===== config.mk =====
export PLATFORM = ihp-sg13g2
export DESIGN_NAME = slave_port_ctrl
export DESIGN_NICKNAME = d
export VERILOG_FILES = /design/src/rtl/slave_pkg.sv /design/src/rtl/slave_rd_mux.sv /design/src/rtl/slave_port_ctrl.sv
export SDC_FILE = /design/constraint.sdc
export NUM_CORES = 1
export LEC_CHECK = 0
export BUFFER_PORTS_ARGS = -buffer_cell sg13g2_buf_1
export CORE_ASPECT_RATIO = 1.2
export CORE_MARGIN = 24
export CORE_UTILIZATION = 46
export DETAILED_ROUTE_END_ITERATION = 6
export GPL_ROUTABILITY_DRIVEN = 0
export PLACE_DENSITY = 0.82
export SLEW_MARGIN = 10
export SYNTH_ARGS = -nofsm -noshare
export SYNTH_HDL_FRONTEND = slang
export SYNTH_SLANG_ARGS = --single-unit

===== constraint.sdc =====
create_clock -name CLK -period 1.1 [get_ports CLK]
set_clock_uncertainty 0.05 [all_clocks]
set_input_delay 0.22 -clock CLK [delete_from_list [all_inputs] [get_ports CLK]]
set_output_delay 0.22 -clock CLK [all_outputs]
set_load 0.03 [all_outputs]

===== src/rtl/slave_pkg.sv =====
// Shared definitions for the bus-slave port: FSM encoding, default widths
// and a constant-evaluable log2 helper.
package slave_pkg;

  typedef enum logic [1:0] {
    ST_IDLE = 2'd0,
    ST_WAIT = 2'd1,
    ST_ACK  = 2'd2,
    ST_HOLD = 2'd3
  } state_e;

  localparam int DEF_AW       = 10;
  localparam int DEF_DW       = 32;
  localparam int DEF_NCH      = 4;
  localparam int DEF_SEL_LSB  = 5;
  localparam int DEF_REG_AW   = 5;
  localparam int DEF_WAIT_CYC = 1;

  // Wait-state counter width; WAIT_CYC is limited to 0..15.
  localparam int WAIT_CW = 4;

  // Ceiling log2, usable in parameter expressions.
  function automatic int clog2(input int n);
    int r;
    r = 0;
    for (int i = 0; i < 31; i++) begin
      if ((1 << i) < n) r = i + 1;
    end
    return r;
  endfunction

endpackage


===== src/rtl/slave_rd_mux.sv =====
// NCH:1 readback channel mux; channel k lives at bank_i[k*DW +: DW].
module slave_rd_mux
  import slave_pkg::*;
#(
  parameter int NCH  = DEF_NCH,
  parameter int DW   = DEF_DW,
  parameter int SELW = clog2(DEF_NCH)
) (
  input  logic [NCH*DW-1:0] bank_i,
  input  logic [SELW-1:0]   sel_i,
  output logic [DW-1:0]     dout_o
);

  // Pick the selected channel; purely combinational, registered by the caller.
  always_comb begin
    dout_o = '0;
    for (int k = 0; k < NCH; k++) begin
      if (sel_i == SELW'(k)) dout_o = bank_i[k*DW +: DW];
    end
  end

endmodule


===== src/rtl/slave_port_ctrl.sv =====
// Parametrised host-bus slave port: sequences one bus cycle per CARD_SEL,
// inserts programmable wait states, returns readback data on SDO and issues
// single-cycle read/write strobes towards the register file.
//
// state | meaning
// IDLE  | waiting for CARD_SEL; latches address, direction and write data
// WAIT  | counting wait states; CARD_SEL low aborts without side effects
// ACK   | one cycle: loads SDO (read) or fires WR_STB (write), drives SACK_N low
// HOLD  | keeps SACK_N low until CARD_SEL drops, then back to IDLE
module slave_port_ctrl
  import slave_pkg::*;
#(
  parameter int AW       = DEF_AW,
  parameter int DW       = DEF_DW,
  parameter int NCH      = DEF_NCH,
  parameter int SEL_LSB  = DEF_SEL_LSB,
  parameter int REG_AW   = DEF_REG_AW,
  parameter int WAIT_CYC = DEF_WAIT_CYC
) (
  input  logic              CLK,
  input  logic              RESET_N,
  input  logic              CARD_SEL,
  input  logic [AW-1:0]     AI,
  input  logic              WR_IN_N,
  input  logic [DW-1:0]     SDI,
  input  logic [NCH*DW-1:0] RD_BANK,
  output logic              SACK_N,
  output logic [DW-1:0]     SDO,
  output logic [REG_AW-1:0] REG_ADDR,
  output logic              WR_STB,
  output logic [DW-1:0]     WR_DATA,
  output logic              RD_STB,
  output logic              BUSY
);

  localparam int SELW = clog2(NCH);

  // The down-counter is loaded with WAIT_CYC-1 so that terminal count (0)
  // is reached after exactly WAIT_CYC cycles in WAIT.
  localparam logic [WAIT_CW-1:0] WAIT_LOAD =
    (WAIT_CYC > 0) ? WAIT_CW'(WAIT_CYC - 1) : '0;

  state_e              state_q, state_d;
  logic [WAIT_CW-1:0]  wait_cnt_q, wait_cnt_d;
  logic [SELW-1:0]     sel_lat_q, sel_lat_d;
  logic                rd_lat_q, rd_lat_d;
  logic [DW-1:0]       wr_data_q, wr_data_d;
  logic [REG_AW-1:0]   reg_addr_q, reg_addr_d;
  logic [DW-1:0]       sdo_q, sdo_d;
  logic                sack_n_q, sack_n_d;
  logic                wr_stb_q, wr_stb_d;
  logic                rd_stb_q, rd_stb_d;
  logic                busy_q, busy_d;
  logic [DW-1:0]       rd_mux_out;

  // Address bits outside the register and channel fields carry no meaning here.
  logic                unused_ai;
  assign unused_ai = ^AI;

  slave_rd_mux #(
    .NCH  (NCH),
    .DW   (DW),
    .SELW (SELW)
  ) u_rd_mux (
    .bank_i (RD_BANK),
    .sel_i  (sel_lat_q),
    .dout_o (rd_mux_out)
  );

  // Next-state and next-output computation for the bus-cycle sequencer.
  always_comb begin
    state_d    = state_q;
    wait_cnt_d = wait_cnt_q;
    sel_lat_d  = sel_lat_q;
    rd_lat_d   = rd_lat_q;
    wr_data_d  = wr_data_q;
    reg_addr_d = reg_addr_q;
    sdo_d      = sdo_q;
    sack_n_d   = sack_n_q;
    wr_stb_d   = 1'b0;
    rd_stb_d   = 1'b0;

    unique case (state_q)
      ST_IDLE: begin
        if (CARD_SEL) begin
          sel_lat_d  = AI[SEL_LSB +: SELW];
          rd_lat_d   = WR_IN_N;
          wr_data_d  = SDI;
          reg_addr_d = AI[REG_AW-1:0];
          if (WAIT_CYC > 0) begin
            state_d    = ST_WAIT;
            wait_cnt_d = WAIT_LOAD;
          end else begin
            state_d = ST_ACK;
          end
        end
      end
      ST_WAIT: begin
        if (!CARD_SEL) begin
          state_d    = ST_IDLE;
          wait_cnt_d = '0;
        end else if (wait_cnt_q == '0) begin
          state_d = ST_ACK;
        end else begin
          wait_cnt_d = wait_cnt_q - 1'b1;
        end
      end
      ST_ACK: begin
        // Strobe fires even if CARD_SEL already dropped; HOLD then releases.
        if (rd_lat_q) begin
          sdo_d    = rd_mux_out;
          rd_stb_d = 1'b1;
        end else begin
          wr_stb_d = 1'b1;
        end
        sack_n_d = 1'b0;
        state_d  = ST_HOLD;
      end
      ST_HOLD: begin
        if (!CARD_SEL) begin
          sack_n_d = 1'b1;
          state_d  = ST_IDLE;
        end
      end
      default: begin
        state_d  = ST_IDLE;
        sack_n_d = 1'b1;
      end
    endcase

    busy_d = (state_d != ST_IDLE);
  end

  // State, counter, latches and registered outputs.
  always_ff @(posedge CLK or negedge RESET_N) begin
    if (!RESET_N) begin
      state_q    <= ST_IDLE;
      wait_cnt_q <= '0;
      sel_lat_q  <= '0;
      rd_lat_q   <= 1'b0;
      wr_data_q  <= '0;
      reg_addr_q <= '0;
      sdo_q      <= '0;
      sack_n_q   <= 1'b1;
      wr_stb_q   <= 1'b0;
      rd_stb_q   <= 1'b0;
      busy_q     <= 1'b0;
    end else begin
      state_q    <= state_d;
      wait_cnt_q <= wait_cnt_d;
      sel_lat_q  <= sel_lat_d;
      rd_lat_q   <= rd_lat_d;
      wr_data_q  <= wr_data_d;
      reg_addr_q <= reg_addr_d;
      sdo_q      <= sdo_d;
      sack_n_q   <= sack_n_d;
      wr_stb_q   <= wr_stb_d;
      rd_stb_q   <= rd_stb_d;
      busy_q     <= busy_d;
    end
  end

  assign SACK_N   = sack_n_q;
  assign SDO      = sdo_q;
  assign REG_ADDR = reg_addr_q;
  assign WR_STB   = wr_stb_q;
  assign WR_DATA  = wr_data_q;
  assign RD_STB   = rd_stb_q;
  assign BUSY     = busy_q;

endmodule


===== ihp-sg13g2_excerpts/config.mk =====
# Excerpt of ihp-sg13g2/config.mk
# A value set with ?= is a default, which the design's own settings replace.
export DONT_USE_CELLS += \
sg13g2_lgcp_1 \
sg13g2_sighold \
sg13g2_slgcp_1 \
sg13g2_dfrbp_2
export IO_PLACER_V ?= Metal2
export IO_PLACER_H ?= Metal3
export CORE_MARGIN ?= 17.5
export PLACE_DENSITY ?= 0.65
export MIN_ROUTING_LAYER    ?= Metal2
export MAX_ROUTING_LAYER    ?= Metal5

===== ihp-sg13g2_excerpts/tech.lef =====
# Excerpt of ihp-sg13g2/lef/sg13g2_tech.lef
LAYER Metal1
  TYPE ROUTING ;
  DIRECTION HORIZONTAL ;
  PITCH 0.42 ;
  WIDTH 0.16 ;
END Metal1
LAYER Metal2
  TYPE ROUTING ;
  DIRECTION VERTICAL ;
  PITCH 0.48 ;
  WIDTH 0.20 ;
END Metal2
LAYER Metal3
  TYPE ROUTING ;
  DIRECTION HORIZONTAL ;
  PITCH 0.42 ;
  WIDTH 0.20 ;
END Metal3
LAYER Metal4
  TYPE ROUTING ;
  DIRECTION VERTICAL ;
  PITCH 0.48 ;
  WIDTH 0.20 ;
END Metal4
LAYER Metal5
  TYPE ROUTING ;
  DIRECTION HORIZONTAL ;
  PITCH 0.42 ;
  WIDTH 0.20 ;
END Metal5
# Excerpt of ihp-sg13g2/lef/sg13g2_stdcell.lef
SITE CoreSite
  CLASS CORE ;
  SIZE 0.48 BY 3.78 ;
END CoreSite

===== ihp-sg13g2_excerpts/setRC.tcl =====
# Excerpt of ihp-sg13g2/setRC.tcl
# kohm/um and pF/um, for estimates until the routed wires are extracted.
set_layer_rc -layer Metal2 -resistance 2.53519E-03 -capacitance 1.69121E-04
set_layer_rc -layer Metal3 -resistance 1.54329E-03 -capacitance 1.82832E-04
set_layer_rc -layer Metal4 -resistance 6.31424E-04 -capacitance 1.66454E-04
set_layer_rc -layer Metal5 -resistance 6.84051E-04 -capacitance 8.57431E-05
set_wire_rc -signal -resistance 2.07259E-03 -capacitance 1.73072E-04
set_wire_rc -clock -resistance 2.48603E-03 -capacitance 1.44812E-04

===== ihp-sg13g2_excerpts/cells.lib =====
/* Parts of the Liberty data used for synthesis and timing (excerpt, values as in the source). It
   holds, for a selection of cell families, the type with the most total area after synthesis of the
   first run. Some cells of the worst setup path after layout of the first run are included. Some of
   that path's arcs have their delay table, in full. Other cells, attributes and tables are omitted.
   */
/* ihp-sg13g2/lib/sg13g2_stdcell_typ_1p20V_25C.lib */
library (sg13g2_stdcell_typ_1p20V_25C) {
  delay_model : table_lookup;
  capacitive_load_unit (1,pf);
  leakage_power_unit : "1pW";
  time_unit : "1ns";
  voltage_unit : "1V";
  input_threshold_pct_fall : 50;
  input_threshold_pct_rise : 50;
  nom_temperature : 25;
  nom_voltage : 1.2;
  output_threshold_pct_fall : 50;
  output_threshold_pct_rise : 50;
  slew_lower_threshold_pct_fall : 20;
  slew_lower_threshold_pct_rise : 20;
  slew_upper_threshold_pct_fall : 80;
  slew_upper_threshold_pct_rise : 80;
  operating_conditions (sg13g2_stdcell_typ_1p20V_25C) {
    process : 1;
    temperature : 25;
    voltage : 1.2;
  }
  lu_table_template (TIMING_DELAY_7x7ds1) {
    variable_1 : input_net_transition;
    variable_2 : total_output_net_capacitance;
  }
  cell (sg13g2_buf_8) {
    area : 23.5872;
    cell_leakage_power : 692.69;
    pin (X) {
      direction : "output";
      function : "A";
      max_capacitance : 2.4;
    }
    pin (A) {
      direction : "input";
      capacitance : 0.00856578;
      rise_capacitance : 0.00870885;
      fall_capacitance : 0.00842272;
    }
  }
  cell (sg13g2_dfrbpq_1) {
    area : 48.9888;
    cell_leakage_power : 510.516;
    pin (Q) {
      direction : "output";
      function : "IQ";
      max_capacitance : 0.3;
      timing () {
        related_pin : "CLK";
        timing_sense : non_unate;
        timing_type : rising_edge;
        cell_fall (TIMING_DELAY_7x7ds1) {
          index_1 ("0.0186, 0.0966, 0.174, 0.3294, 0.6408, 1.263, 2.5074");
          index_2 ("0.001, 0.0234, 0.039, 0.0648, 0.108, 0.18, 0.3");
          values ( \
            "0.154285, 0.209118, 0.243731, 0.300859, 0.396453, 0.555453, 0.820278", \
            "0.191894, 0.246853, 0.281603, 0.338701, 0.434144, 0.593605, 0.857955", \
            "0.217177, 0.272107, 0.306819, 0.363899, 0.459339, 0.618299, 0.883161", \
            "0.253708, 0.308658, 0.343414, 0.400468, 0.495945, 0.654813, 0.919667", \
            "0.304544, 0.359502, 0.394272, 0.451322, 0.546755, 0.705678, 0.97054", \
            "0.373717, 0.428682, 0.463415, 0.520528, 0.615938, 0.774976, 1.03977", \
            "0.460282, 0.51517, 0.549932, 0.607023, 0.702482, 0.861511, 1.12629" \
          );
        }
      }
    }
    pin (CLK) {
      direction : "input";
      capacitance : 0.00276968;
      rise_capacitance : 0.00296935;
      fall_capacitance : 0.00253673;
    }
    pin (D) {
      direction : "input";
      capacitance : 0.00141962;
      rise_capacitance : 0.00140953;
      fall_capacitance : 0.00142972;
    }
    pin (RESET_B) {
      direction : "input";
      capacitance : 0.00508666;
      rise_capacitance : 0.00509659;
      fall_capacitance : 0.00507838;
    }
    ff (IQ,IQN) {
      clear : "RESET_B'";
      clocked_on : "CLK";
      next_state : "D";
    }
  }
  cell (sg13g2_mux2_1) {
    area : 18.144;
    cell_leakage_power : 246.339;
    pin (X) {
      direction : "output";
      function : "(!S*A0)+(S*A1)";
      max_capacitance : 0.3;
    }
    pin (A0) {
      direction : "input";
      capacitance : 0.00278055;
      rise_capacitance : 0.00282301;
      fall_capacitance : 0.00273808;
    }
    pin (A1) {
      direction : "input";
      capacitance : 0.00288461;
      rise_capacitance : 0.0029269;
      fall_capacitance : 0.00284232;
    }
    pin (S) {
      direction : "input";
      capacitance : 0.00505031;
      rise_capacitance : 0.00509659;
      fall_capacitance : 0.00500403;
    }
  }
  cell (sg13g2_nand2_1) {
    area : 7.2576;
    cell_leakage_power : 81.2456;
    pin (Y) {
      direction : "output";
      function : "!(A*B)";
      max_capacitance : 0.3;
    }
    pin (A) {
      direction : "input";
      capacitance : 0.00288593;
      rise_capacitance : 0.00292764;
      fall_capacitance : 0.00284422;
    }
    pin (B) {
      direction : "input";
      capacitance : 0.00297812;
      rise_capacitance : 0.00309603;
      fall_capacitance : 0.0028602;
    }
  }
  cell (sg13g2_nand3b_1) {
    area : 12.7008;
    pin (Y) {
      direction : "output";
      function : "!(!A_N*B*C)";
      max_capacitance : 0.3;
      timing () {
        related_pin : "B";
        timing_sense : negative_unate;
        timing_type : combinational;
        cell_fall (TIMING_DELAY_7x7ds1) {
          index_1 ("0.0186, 0.0966, 0.174, 0.3294, 0.6408, 1.263, 2.5074");
          index_2 ("0.001, 0.0234, 0.039, 0.0648, 0.108, 0.18, 0.3");
          values ( \
            "0.0562315, 0.19242, 0.285745, 0.439816, 0.697499, 1.12695, 1.84265", \
            "0.0810279, 0.225939, 0.319727, 0.47418, 0.73225, 1.16213, 1.87851", \
            "0.0980159, 0.25704, 0.352557, 0.507577, 0.765987, 1.19567, 1.91296", \
            "0.121287, 0.31072, 0.413477, 0.572987, 0.832639, 1.26295, 1.97972", \
            "0.153734, 0.397579, 0.516569, 0.692803, 0.964421, 1.39853, 2.11516", \
            "0.200712, 0.527741, 0.677613, 0.888549, 1.195, 1.65775, 2.38904", \
            "0.271947, 0.712413, 0.913553, 1.18291, 1.56147, 2.09513, 2.89043" \
          );
        }
      }
    }
    pin (A_N) {
      direction : "input";
      capacitance : 0.00222256;
      rise_capacitance : 0.00225252;
      fall_capacitance : 0.00219259;
    }
    pin (B) {
      direction : "input";
      capacitance : 0.00297309;
      rise_capacitance : 0.00307879;
      fall_capacitance : 0.00286738;
    }
    pin (C) {
      direction : "input";
      capacitance : 0.00298984;
      rise_capacitance : 0.00311115;
      fall_capacitance : 0.00286853;
    }
  }
  cell (sg13g2_o21ai_1) {
    area : 9.072;
    cell_leakage_power : 126.64;
    pin (Y) {
      direction : "output";
      function : "!((A1+A2)*B1)";
      max_capacitance : 0.3;
    }
    pin (A1) {
      direction : "input";
      capacitance : 0.00337155;
      rise_capacitance : 0.00346418;
      fall_capacitance : 0.00327892;
    }
    pin (A2) {
      direction : "input";
      capacitance : 0.0033406;
      rise_capacitance : 0.00352754;
      fall_capacitance : 0.00315366;
    }
    pin (B1) {
      direction : "input";
      capacitance : 0.00320963;
      rise_capacitance : 0.00329962;
      fall_capacitance : 0.00311964;
    }
  }
}

; After elaboration in Yosys (flattened, before gate mapping)
; Cells that the tools add are included.
[word_totals]
romBits = 0
out_inout_bits = 73
ram_bits = 0
regBits = 82
latch_bits = 0
input_bits = 174
n_memories = 0
[op_classes]
eq_ne = 9
add_sub_neg = 1
n_mux = 19
shift = 0
magnitude_cmp = 0
n_reduce_logical = 10
mul = 0
bitwise = 0
div_mod_pow = 0
[op_table]
columns = operator, n
row1 = $mux W32, 4
row2 = $mux W4, 3
row3 = $eq A2 B2 Y1 const B, 4
row4 = $mux W2, 4
row5 = $pmux W2 S4, 1
row6 = $pmux W4 S2, 1
row7 = $reduce_and A2 Y1, 3
row8 = $reduce_bool A2 Y1, 3
row9 = $mux W1, 5
row10 = $eq A2 B1 Y1 const B, 2
row11 = $logic_not A2 Y1, 2
row12 = $logic_not A4 Y1, 1
row13 = $ne A2 B2 Y1 const B, 2
row14 = $sub A4 B1 Y4 const B, 1
row15 = $ne A3 B3 Y1 const B, 1
row16 = $reduce_and A3 Y1, 1
row17 = $pmux W1 S2, 1

; Depth between registers and ports, before layout
; Gate-level depths: netlist of the first run.
[depth]
depth_word = 5
mapped_depth = 5

; By module
; A second synthesis of the first run with hierarchy kept.
[hier_totals]
hier_cells = 239
hier_area_um2 = 7458.9
[by_module_without_submodules]
columns = mod, area_each_um2, n_inst, seq_area_each_um2, cells_per_inst
row1 = slave_port_ctrl, 5938.4, 1, 4017.1, 199
row2 = slave_rd_mux, 1520.5, 1, 0.0, 40

; Worst setup path after synthesis of the first run
; OpenSTA, ideal clock, no wires.
[synth_path]
path_kind = reg2reg
startpoint = register sel_lat_q[0]
endpoint = register sdo_q[23], in the netlist SDO[23]
path_slack_ns = 0.186
stages_incl_launch_ff = 5
setup_ns = 0.122
required_ns = 0.928
arrival_ns = 0.742
path_cell_list = dfrbpq_1 -> buf_8 -> buf_4 -> mux4_1 -> mux2_1
[synth_via]
elab_chain_len = 5
elab_cells_between_ends = 8
cone_classes = eq/ne: 3 / mux: 4 / reduce/logical: 1
[synth_rtl]
columns = item, line
row1 = from (decl), slave_port_ctrl.sv:45  ; logic [SELW-1:0] sel_lat_q, sel_lat_d;
row2 = from (signal assigned), slave_port_ctrl.sv:151  ; sel_lat_q <= sel_lat_d;
row3 = $logic_not A2 Y1, slave_rd_mux.sv:18  ; if (sel_i == SELW'(k)) dout_o = bank_i[k*DW +: DW];
row4 = $mux W32 (3 in a row), slave_rd_mux.sv:18
row5 = $mux W32 (*), slave_rd_mux.sv:18
row6 = to (signal assigned), slave_port_ctrl.sv:155  ; sdo_q <= sdo_d;
row7 = to (decl), slave_port_ctrl.sv:49  ; logic [DW-1:0] sdo_q, sdo_d;
; Mark *: on every way between the ends. The rest lies on a longest branch, timed or not.
; A chain may end at the register's enable or synchronous reset.

; Final worst setup path of the first run
[layout_path]
startpoint = register state_q[1]
endpoint = register wr_data_q[5], in the netlist WR_DATA[5]
[layout_via]
elab_chain_len = 2
[layout_rtl]
columns = item, line
row1 = from (decl), slave_port_ctrl.sv:43  ; state_e state_q, state_d;
row2 = from (signal assigned), slave_port_ctrl.sv:149  ; state_q <= state_d;
row3 = $logic_not A2 Y1, slave_port_ctrl.sv:83  ; unique case (state_q)
row4 = $reduce_and A2 Y1 (no source line), n/a
row5 = to (signal assigned), slave_port_ctrl.sv:153  ; wr_data_q <= wr_data_d;
row6 = to (decl), slave_port_ctrl.sv:47  ; logic [DW-1:0] wr_data_q, wr_data_d;
; No other way between the ends.

; Use of the excerpt's cells after synthesis of the first run
[synth_cell_usage]
columns = cell, n, total_area_um2
row1 = dfrbpq_1, 82, 4017.1
row2 = mux2_1, 72, 1306.4
row3 = buf_8, 11, 259.5
row4 = nand2_1, 5, 36.3
row5 = o21ai_1, 4, 36.3
row6 = nand3b_1, 2, 25.4
row7 = other types (18), 67, 1562.1
row8 = all cells, 243, 7243.0

; Worst setup path after layout of the first run, arc by arc
; Loads are pin plus wire capacitance. Wire resistance can move a delay away from a plain table lookup.
[layout_path_start]
path_kind = reg2reg
launch_clk_at_ns = 0.3302
[layout_path_arcs]
columns = cell, pins, edge_in_out, wire_delay_in_ns, in_slew_ns, load_cap_pF, cell_delay_ns, t_out_ns
row1 = dfrbpq_1, CLK->Q, rise->fall, 0.0000, 0.0338, 0.0086, 0.1802, 0.5104
row2 = inv_2, A->Y, fall->rise, 0.0000, 0.0352, 0.0299, 0.0667, 0.5771
row3 = nand3b_1, B->Y, rise->fall, 0.0001, 0.0687, 0.0117, 0.1397, 0.7169
row4 = buf_4, A->X, fall->fall, 0.0001, 0.1213, 0.0442, 0.1378, 0.8548
row5 = buf_2, A->X, fall->fall, 0.0014, 0.0497, 0.0578, 0.1491, 1.0052
row6 = mux2_1, S->X, fall->rise, 0.0014, 0.0974, 0.0121, 0.1832, 1.1898
[layout_capture]
arrival_ns = 1.1900
required_ns = 1.2555
path_slack_ns = 0.0655

==> metrics.md, run 1 <==
| Metric | Value |
|---|---|
| Pins over their fanout limit | 1 |
| Max Slew Vio Count | 0 |
| Residual DRC | 0 |
| Row count | 35 |
| N_taps | 0 |
| Count of nets after finishing | 725 |
| Max Cap Violations | 0 |
| DRT iter0 DRCs | 175 |
| Die Ht | 185.5 um |
| Total Power | 14.27 mW |
| Crit path capture type | flop |
| Antenna fix cells | 0 |
| Peak VDD IR | 18.53 mV |
| Post-synthesis sequential area ratio | 55.46% |
| Worst Setup Start Kind | flop |
| Post-route cell area | 10060 um^2 |
| Final Hold Fails | 0 |
| Grt Metal3 use | 14.51% |
| Worst slew margin | 88.82% |
| #FFs+latches synth | 82 |
| PwrDens | 1418 nW/um^2 |
| CTS tree | built |
| DP Wirelength | 16880 um |
| Grt total ovfl | 0 |
| Status | complete, but fails checks |
| Ratio of cells with drive above 1 in the final layout | 8.526% |
| Max frequency | 966.6 MHz |
| IO Port Bufs | 243 |
| GR peak layer | Metal2 |
| Reg2reg start | state_q[1] |
| Metal2 Use GR | 20.10% |
| First-pass GRT wire length | 27250 um |
| Critical Path End | WR_DATA[5] |
| Final setup vio count | 0 |
| Post-CTS setup buffer count | 0 |
| WL per Instance | 36.64 um |
| Final ANT Viol Nets | 0 |
| Gate Count Post-Synth | 243 |
| Failing checks | fanout limit |
| CTS Buffer Depth | 2 |
| Layout area overhead | 38.95% |
| Placed cell areas | 9301 um^2 |
| Metal4 track utilization from global routing | 0% |
| Via/cell ratio | 5.675 |
| Clock Latency Late Sink | 0.33 ns |
| Pin count of the biggest net entering global routing | 17 |
| Io pins | 247 |
| Die area | 30150 um^2 |
| Vias in the first global route | 3396 |
| Syn Nets | 417 |
| Placed cell count | 514 |
| Least-Margin Pin Slew | 0.2802 ns |
| Total number of vias | 3195 |
| CTS Buf Count | 17 |
| Total Routing Usage GR | 8.507% |
| Synth cell types | 24 |
| Period utilisation layout | 94.05% |
| Synthesized area | 7243 um^2 |
| Synthesis Warnings | 1 |
| Clock-pin slew on the worst setup and hold paths | 0.04 ns |
| Fillers | 649 |
| Setup TNS | 0 ns |
| Pre-antenna DRT Iters | 4 |
| RSZ-0062 raised after global routing | no |
| Clk sinks | 82 |
| HP Class | in -> reg |
| CP required | 1.26 ns |
| Initial core utilization | 47.92% |
| Crit path kind | reg -> reg |
| Initial antenna violation count | 0 |
| RR Endpoint | WR_DATA[5] |
| Final Non-Filler Cells | 563 |
| CP startpoint | state_q[1] |
| Core box area | 15110 um^2 |
| CTS root buffer | buf_4 |
| Crit path max fanout | 8 |
| Die X | 162.6 um |
| Avg Synthesized Cell Area | 29.81 um^2 |
| Critical Path AT | 1.19 ns |
| R2R Setup Slk | 0.07 ns |
| H-tree depth | 4 |
| R2R cell count | 5 |
| Lkg Pwr | 407.6 nW |
| Crit path time final | 1.035 ns |
| Final WL | 20630 um |
-- worst min-delay path by stage --
stage	slack (ns)	cells past startpoint	to	startpoint
after floorplan	0.20	1	WR_STB	rd_lat_q
after global placement	0.23	1	WR_STB	rd_lat_q
after detailed placement	0.22	1	WR_STB	rd_lat_q
after CTS	0.008	2	WR_DATA[2]	SDI[2]
after global routing	0.008	2	sel_lat_q[1]	AI[6]
final	0.03	2	sel_lat_q[1]	AI[6]
-- final cells by class --
cell class,instances,area [um^2],share of cell area [%]
Sequential cell,82,4017,39.91
Clock buffer,17,391.9,3.894
Inverter,7,39.92,0.3966
Clock inverter,14,76.20,0.7572
Timing Repair Buffer,307,2703,26.86
Multi-Input combinational cell,136,2836,28.18
-- repair_timing --
action / 4_1_cts / 5_1_grt
hold buffers: 0 / 18
endpoints found under the hold margin: 0 / 18
resized for setup: 0 / 1
setup endpoints to repair: 0 / 6
-- kinds of logic after synthesis --
kind of cell,Yosys count,synth area share [%]
muxes,104,34.87
DFF,82,55.46
buffers and inverters,25,5.386
and+or+nand+nor,22,2.881
AOI/OAI and AO/OA,10,1.402
-- layer usage --
layer | up-vias | routed length [um]
Metal4 | 0 | 377
Metal1 | 1654 | -
Metal5 | - | 0
Metal3 | 63 | 9833
Metal2 | 1478 | 10420
-- state kept, by name, summed over array words and instances (netlist names) --
name,count
BUSY,1
RD_STB,1
REG_ADDR,5
SACK_N,1
SDO,32
WR_DATA,32
WR_STB,1
rd_lat_q,1
sel_lat_q,2
state_q,2
wait_cnt_q,4
-- worst max-delay path: stages (launching register included) --
cell and delay (ns):
dfrbpq_1 0.18, inv_2 0.07, nand3b_1 0.14, buf_4 0.14, buf_2 0.15, mux2_1 0.18
-- layout by cell type (no fill, tap or decap), types with 2 or more instances in the layout --
master         synthesis  routed
dlygate4sd3_1          0      18
buf_8                 11      29
dfrbpq_1              82      82
nor4_1                 2       2
or2_1                  2       2
nand3_1                2       2
buf_4                  5       7
buf_2                  2      10
mux4_1                32      32
a21oi_1                2       2
mux2_1                72      72
nand2_1                5       5
nand2b_1               2       2
a22oi_1                2       2
nand3b_1               2       2
o21ai_1                4       4
and2_1                 2       2
inv_1                  6      20
buf_1                  0     259
a21o_1                 2       2
-- power by group --
part / switching [mW] / internal, mW
clock network: 0.792 / 1.13
registers: 0.505 / 6.00
logic: 2.90 / 2.94
total: 4.20 / 10.1
-- synth_stat cells --
cell / instances / area share (%)
or3_1: 1 / 0.18
a22oi_1: 2 / 0.30
nand3b_1: 2 / 0.35
nand3_1: 2 / 0.25
o21ai_1: 4 / 0.50
a21oi_1: 2 / 0.25
and2_1: 2 / 0.25
buf_2: 2 / 0.25
mux2_1: 72 / 18
or2_1: 2 / 0.25
dfrbpq_1: 82 / 55
buf_4: 5 / 1.0
or4_1: 1 / 0.20
buf_8: 11 / 3.6
nor3_1: 1 / 0.13
inv_2: 1 / 0.10
mux4_1: 32 / 17
nand2_1: 5 / 0.50
nor4_1: 2 / 0.30
nor2_1: 1 / 0.10
nor2b_1: 1 / 0.13
a21o_1: 2 / 0.35
nand2b_1: 2 / 0.25
inv_1: 6 / 0.45
-- per-stage QoR --
stage | setup WS [ns] | hold slack (ns) | util [%]
global route | 0.003082 | 0.007651 | 66.59
detailed placement | 0.04845 | 0.2244 | 61.54
CTS | 0.05611 | 0.008236 | 64.63
floorplan | 0.1858 | 0.1958 | -
global placement | 0.09504 | 0.2257 | 61.54
finish | 0.06548 | 0.02594 | 66.59
Note: power is estimated with default switching activity, not from simulation.
==> inputs of run 2 (changes only) <==
CELL_PAD_IN_SITES_DETAIL_PLACEMENT = 1   (was not set)
CELL_PAD_IN_SITES_GLOBAL_PLACEMENT = 1   (was not set)
CORE_UTILIZATION = 37   (was 46)
PLACE_DENSITY = not set   (was 0.82)
PLACE_DENSITY_LB_ADDON = 0.1   (was not set)
==> metrics.md, run 2 (synthesis gave the netlist of run 1 again) <==
| Metric | Value |
|---|---|
| Worst path slowest cell | dfrbpq_2 |
| Clock share of power | 20.6% (+7.1 points) |
| CP cell instances | buf_8 -> buf_2 -> buf_8 -> mux4_1 -> mux2_1 |
| Crit-path max cell delay | 0.25 ns (+0.07 ns) |
| Failing checks | fanout limit |
| Clk sinks | 82 (unchanged) |
| Hold Path Stages | 2 (unchanged) |
| Hold WS | 0.06769 ns (+0.04175 ns) |
| Crit path capture type | flop |
| Max Slew Vio Count | 0 (unchanged) |
| R2R cell count | 5 (unchanged) |
| Die Ht | 201.3 um (+8.5%) |
| Metal3 WL | 10120 um (+2.9%) |
| Setup TNS | 0 ns (unchanged) |
| Via/cell ratio | 5.441 (-4.1%) |
| Routed wl Metal4 | 34 um (-91%) |
| N_taps | 0 (unchanged) |
| Peak VDD IR | 24.46 mV (+32%) |
| Critical Path AT | 1.14 ns (-0.05 ns) |
| CTS root buffer | buf_8 |
| Flop pwr share | 42.0% (-3.6 points) |
| Max Cap Violations | 0 (unchanged) |
| Final setup vio count | 0 (unchanged) |
| H-tree depth | 4 (unchanged) |
| Delay-heaviest family, CP | buffers and inverters |
| WL Metal2 | 9416 um (-9.6%) |
| Initial core utilization | 38.48% (-9.4 points) |
| Die X | 175.7 um (+8.1%) |
| Crit path kind | reg -> reg |
| CTS Buffer Depth | 2 (unchanged) |
| Residual DRC | 0 (unchanged) |
| DRT iter0 DRCs | 97 (-45%) |
| Max frequency | 985.0 MHz (+1.9%) |
| Worst slew margin | 90.33% (+1.5 points) |
| Ratio of cells with drive above 1 in the final layout | 9.524% (+1.0 points) |
| Layout area overhead | 40.46% |
| Min-delay src | SDI[0] |
| Pre-antenna DRT Iters | 4 (unchanged) |
| RSZ-0062 raised after global routing | no |
| Final WL | 19570 um (-5.1%) |
| Most frequent CP cell | buf_8 |
| Vias in the first global route | 3459 (+1.9%) |
| Pins over their fanout limit | 1 (unchanged) |
| Final ANT Viol Nets | 0 (unchanged) |
| Crit path time final | 1.015 ns (-0.01926 ns) |
| Sw Share | 27.51% (-1.9 points) |
| Antenna fix cells | 0 (unchanged) |
| Least-Margin Pin Slew | 0.2425 ns (-0.03769 ns) |
| Grt total ovfl | 0 (unchanged) |
| Initial antenna violation count | 0 (unchanged) |
| First-pass GRT wire length | 27530 um (+1.0%) |
| Fillers | 1174 (+81%) |
| Clock Latency Late Sink | 0.29 ns (-0.04 ns) |
| WL per Instance | 35.85 um (-2.1%) |
| Final Hold Fails | 0 (unchanged) |
| Most common cell after layout, fill and taps aside | buf_1 |
| Most frequent cells in the layout | buf_1 (258), dfrbpq_1 (80), mux2_1 (72) |
| Count of nets after finishing | 708 (-2.3%) |
| Worst Setup Start Kind | flop |
| Reg2reg start | sel_lat_q[1] |
| CTS tree | built |
| Psw | 4.247 mW (+1.2%) |
| CP startpoint | sel_lat_q[1] |
| DP Wirelength | 16990 um (+0.65%) |
| Internal power | 11.19 mW (+11%) |
| Total number of vias | 2971 (-7.0%) |
| CTS Buf Count | 17 (unchanged) |
| PwrDens | 1517 nW/um^2 (+7.0%) |
| WP depth | 5 (unchanged) |
| HP Class | in -> reg |
| Die area | 35370 um^2 (+17%) |
| Io pins | 247 (unchanged) |
| Period utilisation layout | 92.30% (-1.8 points) |
| Post-route core utilization | 54.05% (-13 points) |
| Pin count of the biggest net entering global routing | 17 (unchanged) |
| Row count | 39 (+11%) |
| Crit path buffers/inverters | 3 (unchanged) |
| Clock-pin slew on the worst setup and hold paths | 0.03 ns (about the same) |
| Logic pwr share | 37.5% (-3.4 points) |
| Total Routing Usage GR | 7.378% (-1.1 points) |
| Lkg Pwr | 575.7 nW (+41%) |
| Status | complete, but fails checks |
| Crit path max fanout | 8 (unchanged) |
| Total Power | 15.44 mW (+8.2%) |
| IO Port Bufs | 243 (unchanged) |
| CP required | 1.22 ns (-0.04 ns) |
| Core box area | 18820 um^2 (+25%) |
==> run 2: changes by cell type in the layout (fill, tap and decap cells not counted), sizes merged <==
cell,delta
buf,+1
dlygate4sd3,-18
==> run 2: final timing paths <==
check	end	slack (ns)
max	SDO[18]	0.08
min	WR_DATA[0]	0.07
max reg2reg	SDO[18]	0.08
min reg2reg	WR_STB	0.24
max in group asynchronous	rd_lat_q	0.55
min in group asynchronous	WR_DATA[14]	0.22
==> run 2: cell type report <==
type / count / area (um^2) / area share (%)
clock buffer: 17 / 749.3 / 7.366
clock inverter: 14 / 76.20 / 0.7491
sequential: 82 / 4021 / 39.52
timing repair buffer: 290 / 2451 / 24.09
inverter: 7 / 39.92 / 0.3924
multi-input combinational: 136 / 2836 / 27.88
==> run 2: stage by stage <==
step	worst slack, ns	cells	area [um^2]
final	0.08474	546	10170
after floorplan	0.1858	243	7243
after CTS	0.03123	546	10170
after global placement	0.06911	514	9333
after global routing	0.01833	546	10170
after detailed placement	-0.1178	515	9341
==> run 2: power groups by stage <==
stage	clock network (mW)	registers (mW)	logic, mW
after detailed placement	0	6.51	5.90
after global placement	0	6.49	5.83
after floorplan	0	7.62	3.15
after CTS	3.24	6.50	5.90
final	3.18	6.48	5.78
after global routing	3.35	6.60	6.16
==> run 2: metal layers <==
metal | vias up | track usage, % | part of all wire, %
Metal1 | 1614 | - | -
Metal2 | 1346 | 16.25 | 48
Metal3 | 11 | 13.51 | 52
Metal4 | 0 | 0 | 0.17
Metal5 | - | 0 | 0
==> run 2: worst register-to-register path, delay by kind of cell, from the launching register on <==
family | cells | stage delay [ns]
buffers and inverters | 3 | 0.36
multiplexers | 2 | 0.24
flip-flops | 1 | 0.25
==> run 2: what timing repair did <==
| item | CTS | global route |
|---|---|---|
| gates resized for setup | 2 | 2 |
| endpoints found under the setup margin | 12 | 18 |
| setup buffers | 0 | 0 |
| hold buffers | 0 | 0 |
